`src/rtl/vote_tally.sv`:
```
// vote_tally: per-candidate saturating vote tally with lock-out, ambiguity rejection and winner scan.
module vote_tally #(
  parameter int NUM_CAND    = 4,
  parameter int CNT_W       = 8,
  parameter int LOCK_CYCLES = 4
) (
  input  logic                        clk,
  input  logic                        rst,
  input  logic                        mode,
  input  logic [NUM_CAND-1:0]         validvote,
  input  logic [$clog2(NUM_CAND)-1:0] sel,
  output logic [CNT_W-1:0]            count_out,
  output logic                        vote_ack,
  output logic                        vote_reject,
  output logic [$clog2(NUM_CAND)-1:0] winner,
  output logic                        tie,
  output logic                        winner_valid
);
  localparam int SW = $clog2(NUM_CAND);
  localparam int LW = $clog2(LOCK_CYCLES + 1);
  typedef enum logic [1:0] {VOTE, LOCK, SCAN, RESULT} state_t;
  state_t            state_q, state_d;
  logic [CNT_W-1:0]  tally_q [NUM_CAND];
  logic [CNT_W-1:0]  tally_d [NUM_CAND];
  logic [LW-1:0]     lock_q, lock_d;
  logic [SW-1:0]     idx_q, idx_d, bidx_q, bidx_d, winner_q, winner_d, vidx;
  logic [CNT_W-1:0]  best_q, best_d, count_q, count_d;
  logic              trun_q, trun_d, tie_q, tie_d, wv_q, wv_d, ack_q, ack_d, rej_q, rej_d;
  logic              any, multi;
  assign any   = |validvote;
  assign multi = (validvote & (validvote - NUM_CAND'(1))) != '0;
  always_comb begin
    vidx = '0;
    for (int k = 0; k < NUM_CAND; k++)
      if (validvote[k]) vidx = SW'(k);
  end
  always_comb begin
    state_d  = state_q;
    tally_d  = tally_q;
    lock_d   = lock_q;
    idx_d    = idx_q;
    best_d   = best_q;
    bidx_d   = bidx_q;
    trun_d   = trun_q;
    winner_d = winner_q;
    tie_d    = tie_q;
    wv_d     = wv_q;
    ack_d    = 1'b0;
    rej_d    = 1'b0;
    count_d  = (int'(sel) < NUM_CAND) ? tally_q[sel] : '0;
    case (state_q)
      VOTE: begin
        if (any && !multi) begin
          tally_d[vidx] = (&tally_q[vidx]) ? tally_q[vidx] : tally_q[vidx] + CNT_W'(1);
          ack_d   = 1'b1;
          state_d = LOCK;
          lock_d  = LW'(LOCK_CYCLES);
        end else if (multi) begin
          rej_d = 1'b1;
        end else if (mode) begin
          state_d = SCAN;
          idx_d   = '0;
        end
      end
      LOCK: begin
        rej_d  = any;
        lock_d = lock_q - LW'(1);
        // window length is fixed; mode only chooses where to go afterwards
        if (lock_q == LW'(1)) begin
          state_d = mode ? SCAN : VOTE;
          idx_d   = '0;
        end
      end
      SCAN: begin
        rej_d = any;
        if (!mode) begin
          state_d = VOTE;
        end else begin
          if (idx_q == '0) begin
            best_d = tally_q[0];
            bidx_d = '0;
            trun_d = 1'b0;
          end else if (tally_q[idx_q] > best_q) begin
            best_d = tally_q[idx_q];
            bidx_d = idx_q;
            trun_d = 1'b0;
          end else if (tally_q[idx_q] == best_q) begin
            trun_d = 1'b1;
          end
          if (idx_q == SW'(NUM_CAND - 1)) begin
            winner_d = bidx_d;
            tie_d    = trun_d;
            wv_d     = 1'b1;
            state_d  = RESULT;
          end else begin
            idx_d = idx_q + SW'(1);
          end
        end
      end
      RESULT: begin
        rej_d = any;
        if (!mode) begin
          state_d = VOTE;
          wv_d    = 1'b0;
        end
      end
      default: state_d = VOTE;
    endcase
  end
  always_ff @(posedge clk or posedge rst) begin
    if (rst) begin
      state_q  <= VOTE;
      for (int k = 0; k < NUM_CAND; k++) tally_q[k] <= '0;
      lock_q   <= '0;
      idx_q    <= '0;
      best_q   <= '0;
      bidx_q   <= '0;
      trun_q   <= 1'b0;
      winner_q <= '0;
      tie_q    <= 1'b0;
      wv_q     <= 1'b0;
      ack_q    <= 1'b0;
      rej_q    <= 1'b0;
      count_q  <= '0;
    end else begin
      state_q  <= state_d;
      tally_q  <= tally_d;
      lock_q   <= lock_d;
      idx_q    <= idx_d;
      best_q   <= best_d;
      bidx_q   <= bidx_d;
      trun_q   <= trun_d;
      winner_q <= winner_d;
      tie_q    <= tie_d;
      wv_q     <= wv_d;
      ack_q    <= ack_d;
      rej_q    <= rej_d;
      count_q  <= count_d;
    end
  end
  assign count_out    = count_q;
  assign vote_ack     = ack_q;
  assign vote_reject  = rej_q;
  assign winner       = winner_q;
  assign tie          = tie_q;
  assign winner_valid = wv_q;
endmodule

```
`config.mk`:
```
export PLATFORM = ihp-sg13g2
export DESIGN_NAME = vote_tally
export DESIGN_NICKNAME = d
export VERILOG_FILES = /design/src/rtl/vote_tally.sv
export SDC_FILE = /design/constraint.sdc
export NUM_CORES = 1
export LEC_CHECK = 0
export ABC_AREA = 1
export BUFFER_PORTS_ARGS = -buffer_cell sg13g2_buf_4
export CAP_MARGIN = 40
export CELL_PAD_IN_SITES_DETAIL_PLACEMENT = 0
export CELL_PAD_IN_SITES_GLOBAL_PLACEMENT = 2
export CORE_UTILIZATION = 40
export CTS_BUF_LIST = sg13g2_buf_4
export CTS_CLUSTER_SIZE = 4
export DETAILED_ROUTE_END_ITERATION = 7
export MAX_ROUTING_LAYER = Metal4
export PLACE_DENSITY_LB_ADDON = 0.1
export REMOVE_ABC_BUFFERS = 1
export SLEW_MARGIN = 20
export SYNTH_ARGS = -nofsm -noshare
export SYNTH_HDL_FRONTEND = slang
export SYNTH_SLANG_ARGS = --single-unit
```
`constraint.sdc`:
```
create_clock -name clk -period 2.5 [get_ports clk]
set_clock_uncertainty 0.2 [all_clocks]
set_input_delay 0.5 -clock clk [delete_from_list [all_inputs] [get_ports clk]]
set_output_delay 0.5 -clock clk [all_outputs]
set_load 0.02 [all_outputs]
```
After elaboration in Yosys (flattened, before gate mapping)

Index checks and enable logic that the tools add are counted.
Widths: inputs -> output; s select.

Output and inout bits: 14
Register bits: 64
Input port bits: 9

Equality and inequality tests: 18
Muxes and demuxes: 50
Bitwise gates (word level): 4
Add/sub/neg operators: 4
Reductions and logical operators: 21
Magnitude comparators: 5

Operator list:

| cell                | number |
|---|---|
| $mux 8              | 10 |
| $bmux 8 s2          | 3 |
| $mux 2              | 18 |
| $bwmux 32           | 1 |
| $ne 2x2->1 const B  | 9 |
| $demux 8 s2         | 1 |
| $mux 1              | 11 |
| $ge 3x3->1 const B  | 3 |
| $ne 3x3->1 const B  | 3 |
| $not 2->3           | 3 |
| $add 8x1->8 const B | 1 |
| $eq 8x8->1          | 1 |
| $gt 8x8->1          | 1 |
| $pmux 2 s4          | 1 |
| $reduce_and 8->1    | 1 |
| $reduce_and 7->1    | 1 |
| $eq 2x2->1 const B  | 3 |
| $pmux 2 s3          | 1 |
| $pmux 3 s2          | 1 |
| $reduce_and 2->1    | 3 |
| $reduce_and 3->1    | 2 |
| $reduce_bool 2->1   | 3 |
| $reduce_and 5->1    | 1 |
| $and 4x4->4         | 1 |
| 16 further kinds    | 19 |

Longest topological paths before layout

Gate-level depths: netlist of the first run.

Depth in word-level cells: 10
Depth in mapped cells: 19
Gate-level depth less buffers: 17

Least setup slack after synthesis of the first run

No wires, ideal clock.

Kind: in2reg
Start: input validvote[1]
End: register tally_q[18] (netlist name)
Cell stages on the path: 15
Required time: 2.183 ns
Arrival time: 1.582 ns
Path buffers: 2
Slack: 0.601 ns
Library setup time: 0.117 ns
Cells stage by stage: buf_8 a21oi_2 inv_2 o21ai_1 nand2_1 nor2_2 nand2_2 nor2b_2 nand2_2 nor2b_2 nand3_1 buf_4 nand2_2 nand2_1 nand2_1

Longest elaborated chain between the ends: 10
Elaborated cells between the ends (all ways): 23

RTL lines:

| element                                         | RTL line | text |
|---|---|---|
| from (decl)                                     | 10       | `input logic [NUM_CAND-1:0] validvote,` |
| $mux 1                                          | 35       | `if (validvote[k]) vidx = SW'(k);` |
| $mux 2 (2 in a row)                             | 35       |  |
| $not 2->3                                       | 54       | `tally_d[vidx] = (&tally_q[vidx]) ? tally_q[vidx] : tally_q[vidx] + CNT_W'(1);` |
| $bmux 8 s2                                      | 54       |  |
| $mux 8 (implied by the code) (2 in a row)       | 54       |  |
| $add 8x1->8 or $reduce_and 8->1 (tied branches) | 54       |  |
| $mux 8                                          | 54       |  |
| $bwmux 32                                       | 54       |  |
| to (signal assigned)                            | 127      | `tally_q <= tally_d;` |
| to (decl)                                       | 23       | `logic [CNT_W-1:0] tally_q [NUM_CAND];` |

Parallel ways exist; a longest one is shown, timed or not. The select of a mux whose other input is x is not followed.
A chain may end at the register's enable or synchronous reset.

Worst setup path after layout of the first run

Start: input validvote[3]
End: register tally_q[8] (netlist name)

Longest elaborated chain between the ends: 8
Elaborated cells between the ends (all ways): 21

RTL lines:

| element                                         | RTL line |
|---|---|
| $mux 2                                          | 35 |
| $not 2->3                                       | 54 |
| $bmux 8 s2                                      | 54 |
| $mux 8 (implied by the code) (2 in a row)       | 54 |
| $add 8x1->8 or $reduce_and 8->1 (tied branches) | 54 |
| $mux 8                                          | 54 |
| $bwmux 32                                       | 54 |

Parallel ways exist; a longest one is shown, timed or not. The select of a mux whose other input is x is not followed.

==> metrics.txt, run 1 <==
number of max-cap violations 0; post-route setup TNS 0 ps; drt wl/cell 24.01 um; Worst Path Max Fanout 8; synthesis warning total 1; Yosys top cell area share 45.32%; Post-layout nets 574; FF+latch count, synth 64; Routed Antenna Nets 0; Post-Syn Area per Cell 13.62 um^2; CTS H-tree lvls 4; CP bufs+invs 6; Rel. slew slack 87.34%; RSZ-0062 raised after global routing no; num rows 34; CP max-delay cell nor2_1; f_max 478.2 MHz; chip width 166.5 um; # IOs 23; Pleak 605.4 nW; remaining global-route overflow 0; Final GP Congestion 0.5399; CP Class in2reg; Core Footprint 16,840 um^2; most common cell after layout, fill and taps aside nand2_1; Residual DRC 0; Starting Density 41.08%; Vias/cell 5.881; vias 3,311; cts repair resizes 0; worst-case clock buffer depth 2; violated checks fanout limit; PwrDens 526.2 nW/um^2; most frequent cells in the layout nand2_1 (170), dfrbpq_1 (64), nor2_1 (47), inv_1 (42), buf_4 (39); Slew @ Worst Pin 317.4 ps; height of the die 166.5 um; FF-to-FF setup slack 410 ps; Final period util 83.65%; IO buf count 22; critical path data arrival time 2060 ps; Taps Inserted 0; Levels on crit path 14; vias in the first global route 3,481; status complete, but fails checks; largest net degree at the start of global routing 17; initial antenna violation count 0; Cells on Worst Hold Path 2; area grow syn2layout 8.287%; CP startpoint kind primary input; Crit Reg-Reg Startpoint idx_q[1]$_DFFE_PP0P_; Seq/Total Area, Yosys 45.32%; worst hold endpoint bidx_q[1]$_DFFE_PP0P_; Finish-stage setup viols 0; # Post-CTS Setup Buffers 0; Final Max Tran Viols 0; Mapped Area 6918 um^2; Total Wirelength 13.52 mm; Antenna Cells 0; Initial DRC Count 116; maximum vdd drop 7.744 mV; final hold viol count 0; total die area 27,730 um^2; Cells after Synth 508; top area cells in the synthesized netlist dfrbpq_1 (45%), nand2_1 (18%), nor2_1 (4.9%); Fin Hold WS 94.27 ps; max-fanout violation count 1; clock buffer count from CTS 17; Unique masters post-synth 30; CP Cell Sequence buf_4, nor2_1, inv_2, nor2_1, inv_1, o21ai_1, o21ai_1, nor2_2, inv_2, nor2_1, buf_2, inv_2, nand2_1, nand2_1; worst skew pair latency 290 ps; R2R cell count 15; share of cells above drive strength 1 14.21%; family with the most delay on the worst path simple AND/OR/NAND/NOR gates; Post-DP HPWL 10.54 mm; min-delay src bidx_q[1]$_DFFE_PP0P_; iteration count of the initial detailed-routing pass 4; CTS Root Cell buf_4; Num Clock Sinks 64; CP required 2470 ps; class of the worst hold path reg2reg; Total GRT Usage 9.729%; R2R Path End best_q[4]$_DFFE_PP0P_; first-pass GRT wire length 21.92 mm; CTS tree built; clock-pin slew on the worst setup and hold paths 40 ps; area leader, netlist dfrbpq_1; minimum clock period 2091 ps; CTS Hold Bufs 0; CP peak stage delay 250 ps; CP Capture Type flip-flop
==> area by class of cell <==
cell class              count  area [um^2]
repair buffers             56        575.2
clock buffers              17        246.8
flip-flops and latches     64         3135
multi-input cells         375         3230
fillers                  1083         9350
inverters                  51        304.8
==> synthesized netlist by cell type, drive strengths merged <==
cell type and count:
a21o 4, nand3 21, nor2 55, xor2 2, nand2b 4, nand2 184
o21ai 29, buf 18, or2 1, inv 51, a21oi 32, a221oi 12
mux2 3, nand3b 2, xnor2 3, a22oi 8, nor2b 6, nor3 9
dfrbpq 64
==> routing by layer <==
layer | global-route usage [%] | up-vias | wire length [um]
Metal2 | 16.57 | 1463 | 6766
Metal4 | 0.09822 | 0 | 417
Metal3 | 11.84 | 52 | 6330
Metal1 | - | 1796 | -
Metal5 | - | - | 0
==> logic make-up after synthesis <==
kind of cell | share of synthesized area, %
simple gates | 32.26
buf+inv | 7.999
compound gates | 12.58
mux | 0.7868
xor+xnor | 1.049
flops | 45.32
==> worst max-delay path by stage <==
stage / from / to / slack [ps]
after floorplan: validvote[2] / tally_q[15]$_DFFE_PP0P_ / 380
after global placement: validvote[2] / tally_q[8]$_DFFE_PP0P_ / 90
after detailed placement: validvote[2] / tally_q[8]$_DFFE_PP0P_ / 80
after CTS: idx_q[0]$_DFFE_PP0P_ / best_q[5]$_DFFE_PP0P_ / 360
after global routing: idx_q[0]$_DFFE_PP0P_ / best_q[7]$_DFFE_PP0P_ / 170
final: validvote[3] / tally_q[8]$_DFFE_PP0P_ / 410
==> power by group <==
group / internal (mW) / switching, mW / total, mW
combinational: 0.499 / 0.744 / 1.24
clock: 0.247 / 0.247 / 0.494
sequential: 1.94 / 0.266 / 2.21
total: 2.68 / 1.26 / 3.94
==> worst reg2reg max path, delay by kind of cell, from the launching register on <==
family / cells / stage delay [ps]
simple gates: 11 / 960
buf+inv: 3 / 500
flops: 1 / 290
compound gates: 1 / 40
==> state kept, by name, indices dropped and copies added (netlist names), 2 cells and up <==
signal	count
idx_q	2
state_q	2
winner	2
count_out	8
best_q	8
lock_q	3
tally_q	32
bidx_q	2
==> stage by stage <==
stage                     worst slack [ps]  instance area (um^2)  std cells  util (%)  power (mW)
after global placement               89.79                  7245        546     43.02       3.470
after global routing                 167.0                  7492        563     44.48       4.226
final                                408.7                  7492        563     44.48       3.942
after floorplan                      377.1                  6670        490         -       3.032
after CTS                            363.2                  7492        563     44.48       3.977
after detailed placement             84.02                  7245        546     43.02       3.477
Power figures use the tool's default switching activity.
==> run 2, diff against run 1 <==
--- a/config.mk
+++ b/config.mk
@@ -10,7 +10,7 @@
 export CAP_MARGIN = 40
 export CELL_PAD_IN_SITES_DETAIL_PLACEMENT = 0
 export CELL_PAD_IN_SITES_GLOBAL_PLACEMENT = 2
-export CORE_UTILIZATION = 40
+export CORE_UTILIZATION = 36
 export CTS_BUF_LIST = sg13g2_buf_4
 export CTS_CLUSTER_SIZE = 4
 export DETAILED_ROUTE_END_ITERATION = 7
==> constraint.sdc (replaced) <==
create_clock -name clk -period 1.85 [get_ports clk]
set_clock_uncertainty 0.2 [all_clocks]
set_input_delay 0.37 -clock clk [delete_from_list [all_inputs] [get_ports clk]]
set_output_delay 0.37 -clock clk [all_outputs]
set_load 0.02 [all_outputs]
==> run 2 against run 1 <==
  * The run still ends with fanout limit unresolved
  * Routed wire length increased by 15%
  * Flip-flop and latch count is the same
  * Combinational power grew 67%
  * Design area up 9.4%
  * Highest routed layer unchanged
==> metrics.txt, run 2 (synthesis results as in run 1) <==
status complete, but fails checks (unchanged); violated checks fanout limit (unchanged); Pleak 695.4 nW (was 605.4 nW); # IOs 23 (unchanged); Cells on Worst Hold Path 2 (unchanged); CP Cell Sequence buf_8, inv_2, nor2_2, nand2_1, nand2_1, nor2_1, nor2_1, nor2_1, nand2_2, nor2_2, nand3_1, nand2_2, nand2_2, nand2_2, buf_4, nand2_1, o21ai_1 (was buf_4, nor2_1, inv_2, nor2_1, inv_1, o21ai_1, o21ai_1, nor2_2, inv_2, nor2_1, buf_2, inv_2, nand2_1, nand2_1); chip width 173.6 um (was 166.5 um); first-pass GRT wire length 24.49 mm (was 21.92 mm); most common cell after layout, fill and taps aside nand2_1 (unchanged); CP peak stage delay 240 ps (was 250 ps); Layout Utilization 43.56% (was 44.48%); vias in the first global route 3,713 (was 3,481); Final GP Congestion 0.5588 (was 0.5399); f_max 572.9 MHz; worst-case clock buffer depth 2 (unchanged); height of the die 173.6 um (was 166.5 um); CTS Root Cell buf_4 (unchanged); minimum clock period 1745 ps; Final Worst Setup Slack 104.5 ps (was 408.7 ps); most frequent cells in the layout nand2_1 (165), buf_1 (74), dfrbpq_1 (62), buf_4 (47), inv_1 (42) (was nand2_1 (170), dfrbpq_1 (64), nor2_1 (47), inv_1 (42), buf_4 (39)); CTS H-tree lvls 4 (unchanged); Routed Antenna Nets 0 (unchanged); Starting Density 36.78% (was 41.08%); worst hold endpoint bidx_q[0]$_DFFE_PP0P_ (was bidx_q[1]$_DFFE_PP0P_); Metal2 WL 7.964 mm (was 6.766 mm); CP bufs+invs 3 (was 6); CP max-delay cell dfrbpq_2 (was nor2_1); Post-layout nets 642 (was 574); crit-path most repeated cell nand2_2; RSZ-0062 raised after global routing yes (was no); area grow syn2layout 18.44% (was 8.287%); pre-CTS setup slack -76.34 ps (was 84.02 ps); Fin Hold WS 96.92 ps (was 94.27 ps); DR WL Metal3 7.178 mm (was 6.330 mm); R2R Path End best_q[2]$_DFFE_PP0P_ (was best_q[4]$_DFFE_PP0P_); Metal4 WL 419 um (was 417 um); CP Capture Type flip-flop (unchanged); Residual DRC 0 (unchanged); Crit Reg-Reg Startpoint idx_q[0]$_DFFE_PP0P_ (was idx_q[1]$_DFFE_PP0P_); number of max-cap violations 0 (unchanged); Core Footprint 18,810 um^2 (was 16,840 um^2); CTS tree built (unchanged); total die area 30,150 um^2 (was 27,730 um^2); Antenna Cells 0 (unchanged); Final period util 94.35%; Final Max Tran Viols 0 (unchanged); IO buf count 22 (unchanged); dpl cell area 7824 um^2 (was 7245 um^2); max-fanout violation count 1 (unchanged); iteration count of the initial detailed-routing pass 4 (unchanged); Initial DRC Count 116 (unchanged); Vias/cell 5.680 (was 5.881); Final Instance Area 8194 um^2 (was 7492 um^2); R2R cell count 17 (was 15); Biggest register tally_q (unchanged); worst skew pair latency 290 ps (about the same); Post-DP HPWL 12.27 mm (was 10.54 mm); critical path data arrival time 1690 ps (was 2060 ps); PwrDens 695.4 nW/um^2 (was 526.2 nW/um^2); share of cells above drive strength 1 18.70% (was 14.21%); Rel. slew slack 90.46% (was 87.34%); Slew @ Worst Pin 239.2 ps (was 317.4 ps); clock-pin slew on the worst setup and hold paths 40 ps (about the same); remaining global-route overflow 0 (unchanged); num rows 36 (was 34); vias 3,584 (was 3,311); CP Class reg2reg (was in2reg); family with the most delay on the worst path simple AND/OR/NAND/NOR gates (unchanged); initial antenna violation count 0 (unchanged); drt wl/cell 24.66 um (was 24.01 um); Finish-stage setup viols 0 (unchanged); largest net degree at the start of global routing 17 (unchanged); Total Wirelength 15.56 mm (was 13.52 mm); final hold viol count 0 (unchanged); FF-to-FF setup slack 100 ps (was 410 ps); CP startpoint kind flip-flop (was primary input); Num Clock Sinks 64 (unchanged); Total GRT Usage 10.01% (was 9.729%); max FFs per register 32 (unchanged); Taps Inserted 0 (unchanged); max layer used Metal4 (unchanged); clock buffer count from CTS 17 (unchanged); post-route setup TNS 0 ps (unchanged); maximum vdd drop 16.21 mV (was 7.744 mV); min-delay src bidx_q[0]$_DFFE_PP0P_ (was bidx_q[1]$_DFFE_PP0P_); Worst Path Max Fanout 6 (was 8); class of the worst hold path reg2reg (unchanged); Layout fillers 1,206 (was 1,083); CP required 1800 ps (was 2470 ps); CTS Hold Bufs 0 (unchanged)
==> run 2: stage by stage <==
step,std cells,total power [mW]
6_report,631,5.698
5_1_grt,631,6.111
4_1_cts,629,5.649
3_5_place_dp,612,4.951
3_3_place_gp,612,4.938
2_1_floorplan,490,4.097
==> run 2: layout make-up <==
cell class / count / area (um^2) / area share [%]
multi-input combinational: 375 / 3277 / 39.99
sequential: 64 / 3139 / 38.31
timing repair buffer: 124 / 1227 / 14.97
inverter: 51 / 304.8 / 3.720
clock buffer: 17 / 246.8 / 3.012
==> run 2: worst max path at each step <==
stage / end / slack (ps) / cells after the start / startpoint
6_report: best_q[2]$_DFFE_PP0P_ / 100 / 17 / idx_q[0]$_DFFE_PP0P_
4_1_cts: winner[1]$_DFFE_PP0P_ / 20 / 18 / idx_q[0]$_DFFE_PP0P_
3_3_place_gp: lock_q[2]$_DFFE_PP0P_ / -40 / 14 / validvote[3]
3_5_place_dp: lock_q[2]$_DFFE_PP0P_ / -80 / 14 / validvote[3]
2_1_floorplan: tally_q[15]$_DFFE_PP0P_ / -140 / 10 / validvote[2]
5_1_grt: tie$_DFFE_PP0P_ / -20 / 16 / idx_q[1]$_DFFE_PP0P_
==> run 2: what timing repair did <==
action	in CTS	in global routing
endpoints found under the hold margin	0	0
setup endpoints to repair	3	14
setup buffers	0	2
gates resized for setup	1	21
pin swaps	0	4
==> run 2: metal layers <==
metal	global-route usage (%)	up-vias
Metal5	-	-
Metal4	0.04480	0
Metal3	11.91	56
Metal2	17.46	1586
Metal1	-	1942
==> run 2: where the power goes <==
part | total (mW) | internal, mW | switching, mW
clock network | 0.682 | 0.334 | 0.347
logic | 2.07 | 0.902 | 1.16
registers | 2.95 | 2.62 | 0.327
==> run 2: worst reg2reg max path, delay by kind of cell (launching register included) <==
family	cells	stage delay, ps
flops	1	240
compound gates	1	50
simple gates	13	890
buf+inv	3	270
==> run 3, diff against run 2 <==
--- a/config.mk
+++ b/config.mk
@@ -6,14 +6,14 @@
 export NUM_CORES = 1
 export LEC_CHECK = 0
 export ABC_AREA = 1
-export BUFFER_PORTS_ARGS = -buffer_cell sg13g2_buf_4
 export CAP_MARGIN = 40
 export CELL_PAD_IN_SITES_DETAIL_PLACEMENT = 0
 export CELL_PAD_IN_SITES_GLOBAL_PLACEMENT = 2
-export CORE_UTILIZATION = 36
+export CORE_UTILIZATION = 37
 export CTS_BUF_LIST = sg13g2_buf_4
 export CTS_CLUSTER_SIZE = 4
 export DETAILED_ROUTE_END_ITERATION = 7
+export DONT_BUFFER_PORTS = 1
 export MAX_ROUTING_LAYER = Metal4
 export PLACE_DENSITY_LB_ADDON = 0.1
 export REMOVE_ABC_BUFFERS = 1
==> run 3 against run 2 <==
  * The flow still finishes with violations (fanout limit)
  * Largest cell class unchanged
  * Clock power fell by 2%
  * Via count fell by 2.9%
  * First-iteration DRC count rose by 24%
  * Count of clock-buffer cells in the layout did not move
  * Non-clock buffer count fell by 47
  * Core utilization fell by 0.48 points
==> metrics.txt, run 3 (synthesis results as in run 1) <==
critical path data arrival time 1720 ps (was 1690 ps); total die area 29,490 um^2 (was 30,150 um^2); Crit. Startpoint idx_q[1]$_DFFE_PP0P_ (was idx_q[0]$_DFFE_PP0P_); Biggest register tally_q (unchanged); worst-case clock buffer depth 2 (unchanged); Total GRT Usage 9.675% (was 10.01%); Layout Utilization 43.08% (was 43.56%); Crit Reg-Reg Startpoint idx_q[1]$_DFFE_PP0P_ (was idx_q[0]$_DFFE_PP0P_); CP Capture Type flip-flop (unchanged); Taps Inserted 0 (unchanged); Starting Density 38.36% (was 36.78%); drt wl/cell 24.96 um (was 24.66 um); Final period util 95.89% (was 94.35%); Rel. slew slack 89.68% (was 90.46%); FF-to-FF setup slack 80 ps (was 100 ps); final hold viol count 0 (unchanged); Final GP Congestion 0.5333 (was 0.5588); Antenna Cells 0 (unchanged); CP startpoint kind flip-flop (unchanged); most frequent cells in the layout nand2_1 (160), dfrbpq_1 (62), buf_1 (55), inv_1 (42), nor2_1 (37) (was nand2_1 (165), buf_1 (74), dfrbpq_1 (62), buf_4 (47), inv_1 (42)); iteration count of the initial detailed-routing pass 4 (unchanged); CP required 1800 ps (about the same); CTS Root Cell buf_4 (unchanged); DR WL Metal3 7.017 mm (was 7.178 mm); remaining global-route overflow 0 (unchanged); clock-pin slew on the worst setup and hold paths 40 ps (about the same); max-fanout violation count 1 (unchanged); Post-layout nets 595 (was 642); Metal2 WL 7.410 mm (was 7.964 mm); RSZ-0062 raised after global routing yes (unchanged); Num Clock Sinks 64 (unchanged); status complete, but fails checks (unchanged); CTS tree built (unchanged); first-pass GRT wire length 22.64 mm (was 24.49 mm); Initial DRC Count 144 (was 116); num rows 35 (was 36); PwrDens 716.6 nW/um^2 (was 695.4 nW/um^2); Finish-stage setup viols 0 (unchanged); Vias/cell 5.957 (was 5.680); vias 3,479 (was 3,584); Routed Antenna Nets 0 (unchanged); most common cell after layout, fill and taps aside nand2_1 (unchanged); IO buf count 0 (was 22); share of cells above drive strength 1 16.78% (was 18.70%); area grow syn2layout 12.30% (was 18.44%); Core Footprint 18,040 um^2 (was 18,810 um^2); CTS H-tree lvls 4 (unchanged); Worst Path Max Fanout 8 (was 6); Total Wirelength 14.58 mm (was 15.56 mm); clock buffer count from CTS 17 (unchanged); Post-DP HPWL 11.39 mm (was 12.27 mm); # IOs 23 (unchanged); violated checks fanout limit (unchanged); R2R Path End best_q[6]$_DFFE_PP0P_ (was best_q[2]$_DFFE_PP0P_); Setup crit end best_q[6]$_DFFE_PP0P_ (was best_q[2]$_DFFE_PP0P_); Metal4 WL 147 um (was 419 um); minimum clock period 1774 ps (was 1745 ps); initial antenna violation count 0 (unchanged); R2R cell count 18 (was 17); largest net degree at the start of global routing 18 (was 17); total power 5.567 mW (was 5.698 mW); Pleak 670.7 nW (was 695.4 nW); class of the worst hold path in2reg (was reg2reg); CP Class reg2reg (unchanged); max FFs per register 32 (unchanged); Slew @ Worst Pin 258.8 ps (was 239.2 ps); chip width 171.7 um (was 173.6 um); Residual DRC 0 (unchanged); number of max-cap violations 0 (unchanged); Final Max Tran Viols 0 (unchanged); height of the die 171.7 um (was 173.6 um); maximum vdd drop 23.64 mV (was 16.21 mV); worst skew pair latency 280 ps (was 290 ps); vias in the first global route 3,440 (was 3,713); f_max 563.7 MHz (was 572.9 MHz)
[run 3: cell count changes in the layout (fill, tap and decap cells not counted)]
cell	change
nor3_1	-2
nor3_2	+2
nor2_1	-2
buf_8	+5
buf_4	-28
nor2_2	+2
buf_2	-6
nand2_1	-5
buf_1	-19
nand2_2	+5
dlygate4sd3_1	+1
[run 3: worst min path at each step]
stage	depth (start not counted)	startpoint	slack [ps]	to
6_report	2	validvote[0]	30	vote_reject$_DFF_PP0_
3_3_place_gp	2	bidx_q[0]$_DFFE_PP0P_	80	bidx_q[0]$_DFFE_PP0P_
4_1_cts	2	sel[1]	6	count_out[7]$_DFF_PP0_
5_1_grt	2	validvote[0]	0.2	vote_reject$_DFF_PP0_
2_1_floorplan	2	bidx_q[0]$_DFFE_PP0P_	70	bidx_q[0]$_DFFE_PP0P_
3_5_place_dp	1	lock_q[2]$_DFFE_PP0P_	90	lock_q[2]$_DFFE_PP0P_
[run 3: timing repair]
action                     4_1_cts  5_1_grt
pin swaps                        0        9
setup buffers                    0        7
cloned                           0        0
hold endpoints to repair         0        2
hold buffers                     0        1
resized for setup                2       31
setup endpoints to repair       13       14
[run 3: per-stage QoR]
stage          setup TNS [ps]  area (um^2)  cells  hold WS [ps]  setup slack [ps]
3_3_place_gp           -4.039         7312    559         82.96            -2.321
3_5_place_dp           -299.6         7312    559         86.55            -45.90
2_1_floorplan           -6861         6670    490         69.17            -142.9
5_1_grt                -265.2         7769    584        0.1694            -34.84
6_report                    0         7769    584         33.68             75.99
4_1_cts                     0         7562    576         6.024             4.191
[run 3: power by group]
| part | switching (mW) | internal (mW) |
|---|---|---|
| Sequential | 0.387 | 2.62 |
| Combinational | 1.08 | 0.811 |
| Clock | 0.333 | 0.334 |
| Total | 1.80 | 3.77 |
[run 3: routing by layer]
layer | part of all wire, % | vias up | GRT usage (%)
Metal5 | 0 | - | -
Metal4 | 1.0 | 0 | 0
Metal3 | 48 | 30 | 12.31
Metal2 | 51 | 1612 | 15.97
Metal1 | - | 1837 | -
[run 3: layout make-up]
type                    instances  area, um^2
fillers                      1152       10270
multi-input cells             375        3317
flip-flops and latches         64        3139
repair buffers                 77       762.0
inverters                      51       304.8
clock buffers                  17       246.8
[run 3: worst max-delay path, stage by stage (launching register included)]
cell and delay (ps):
dfrbpq_2 250, buf_8 100, nand2_2 60, buf_1 80, nor2b_1 30, nor2_1 70
nand2_1 70, nand2_1 40, nand2_1 70, nor2_2 70, nand2_1 60, nand2_1 40
nand2_1 60, nand2_2 40, nand2_2 60, nand2_2 50, nand2_2 90, buf_8 110
o21ai_1 90
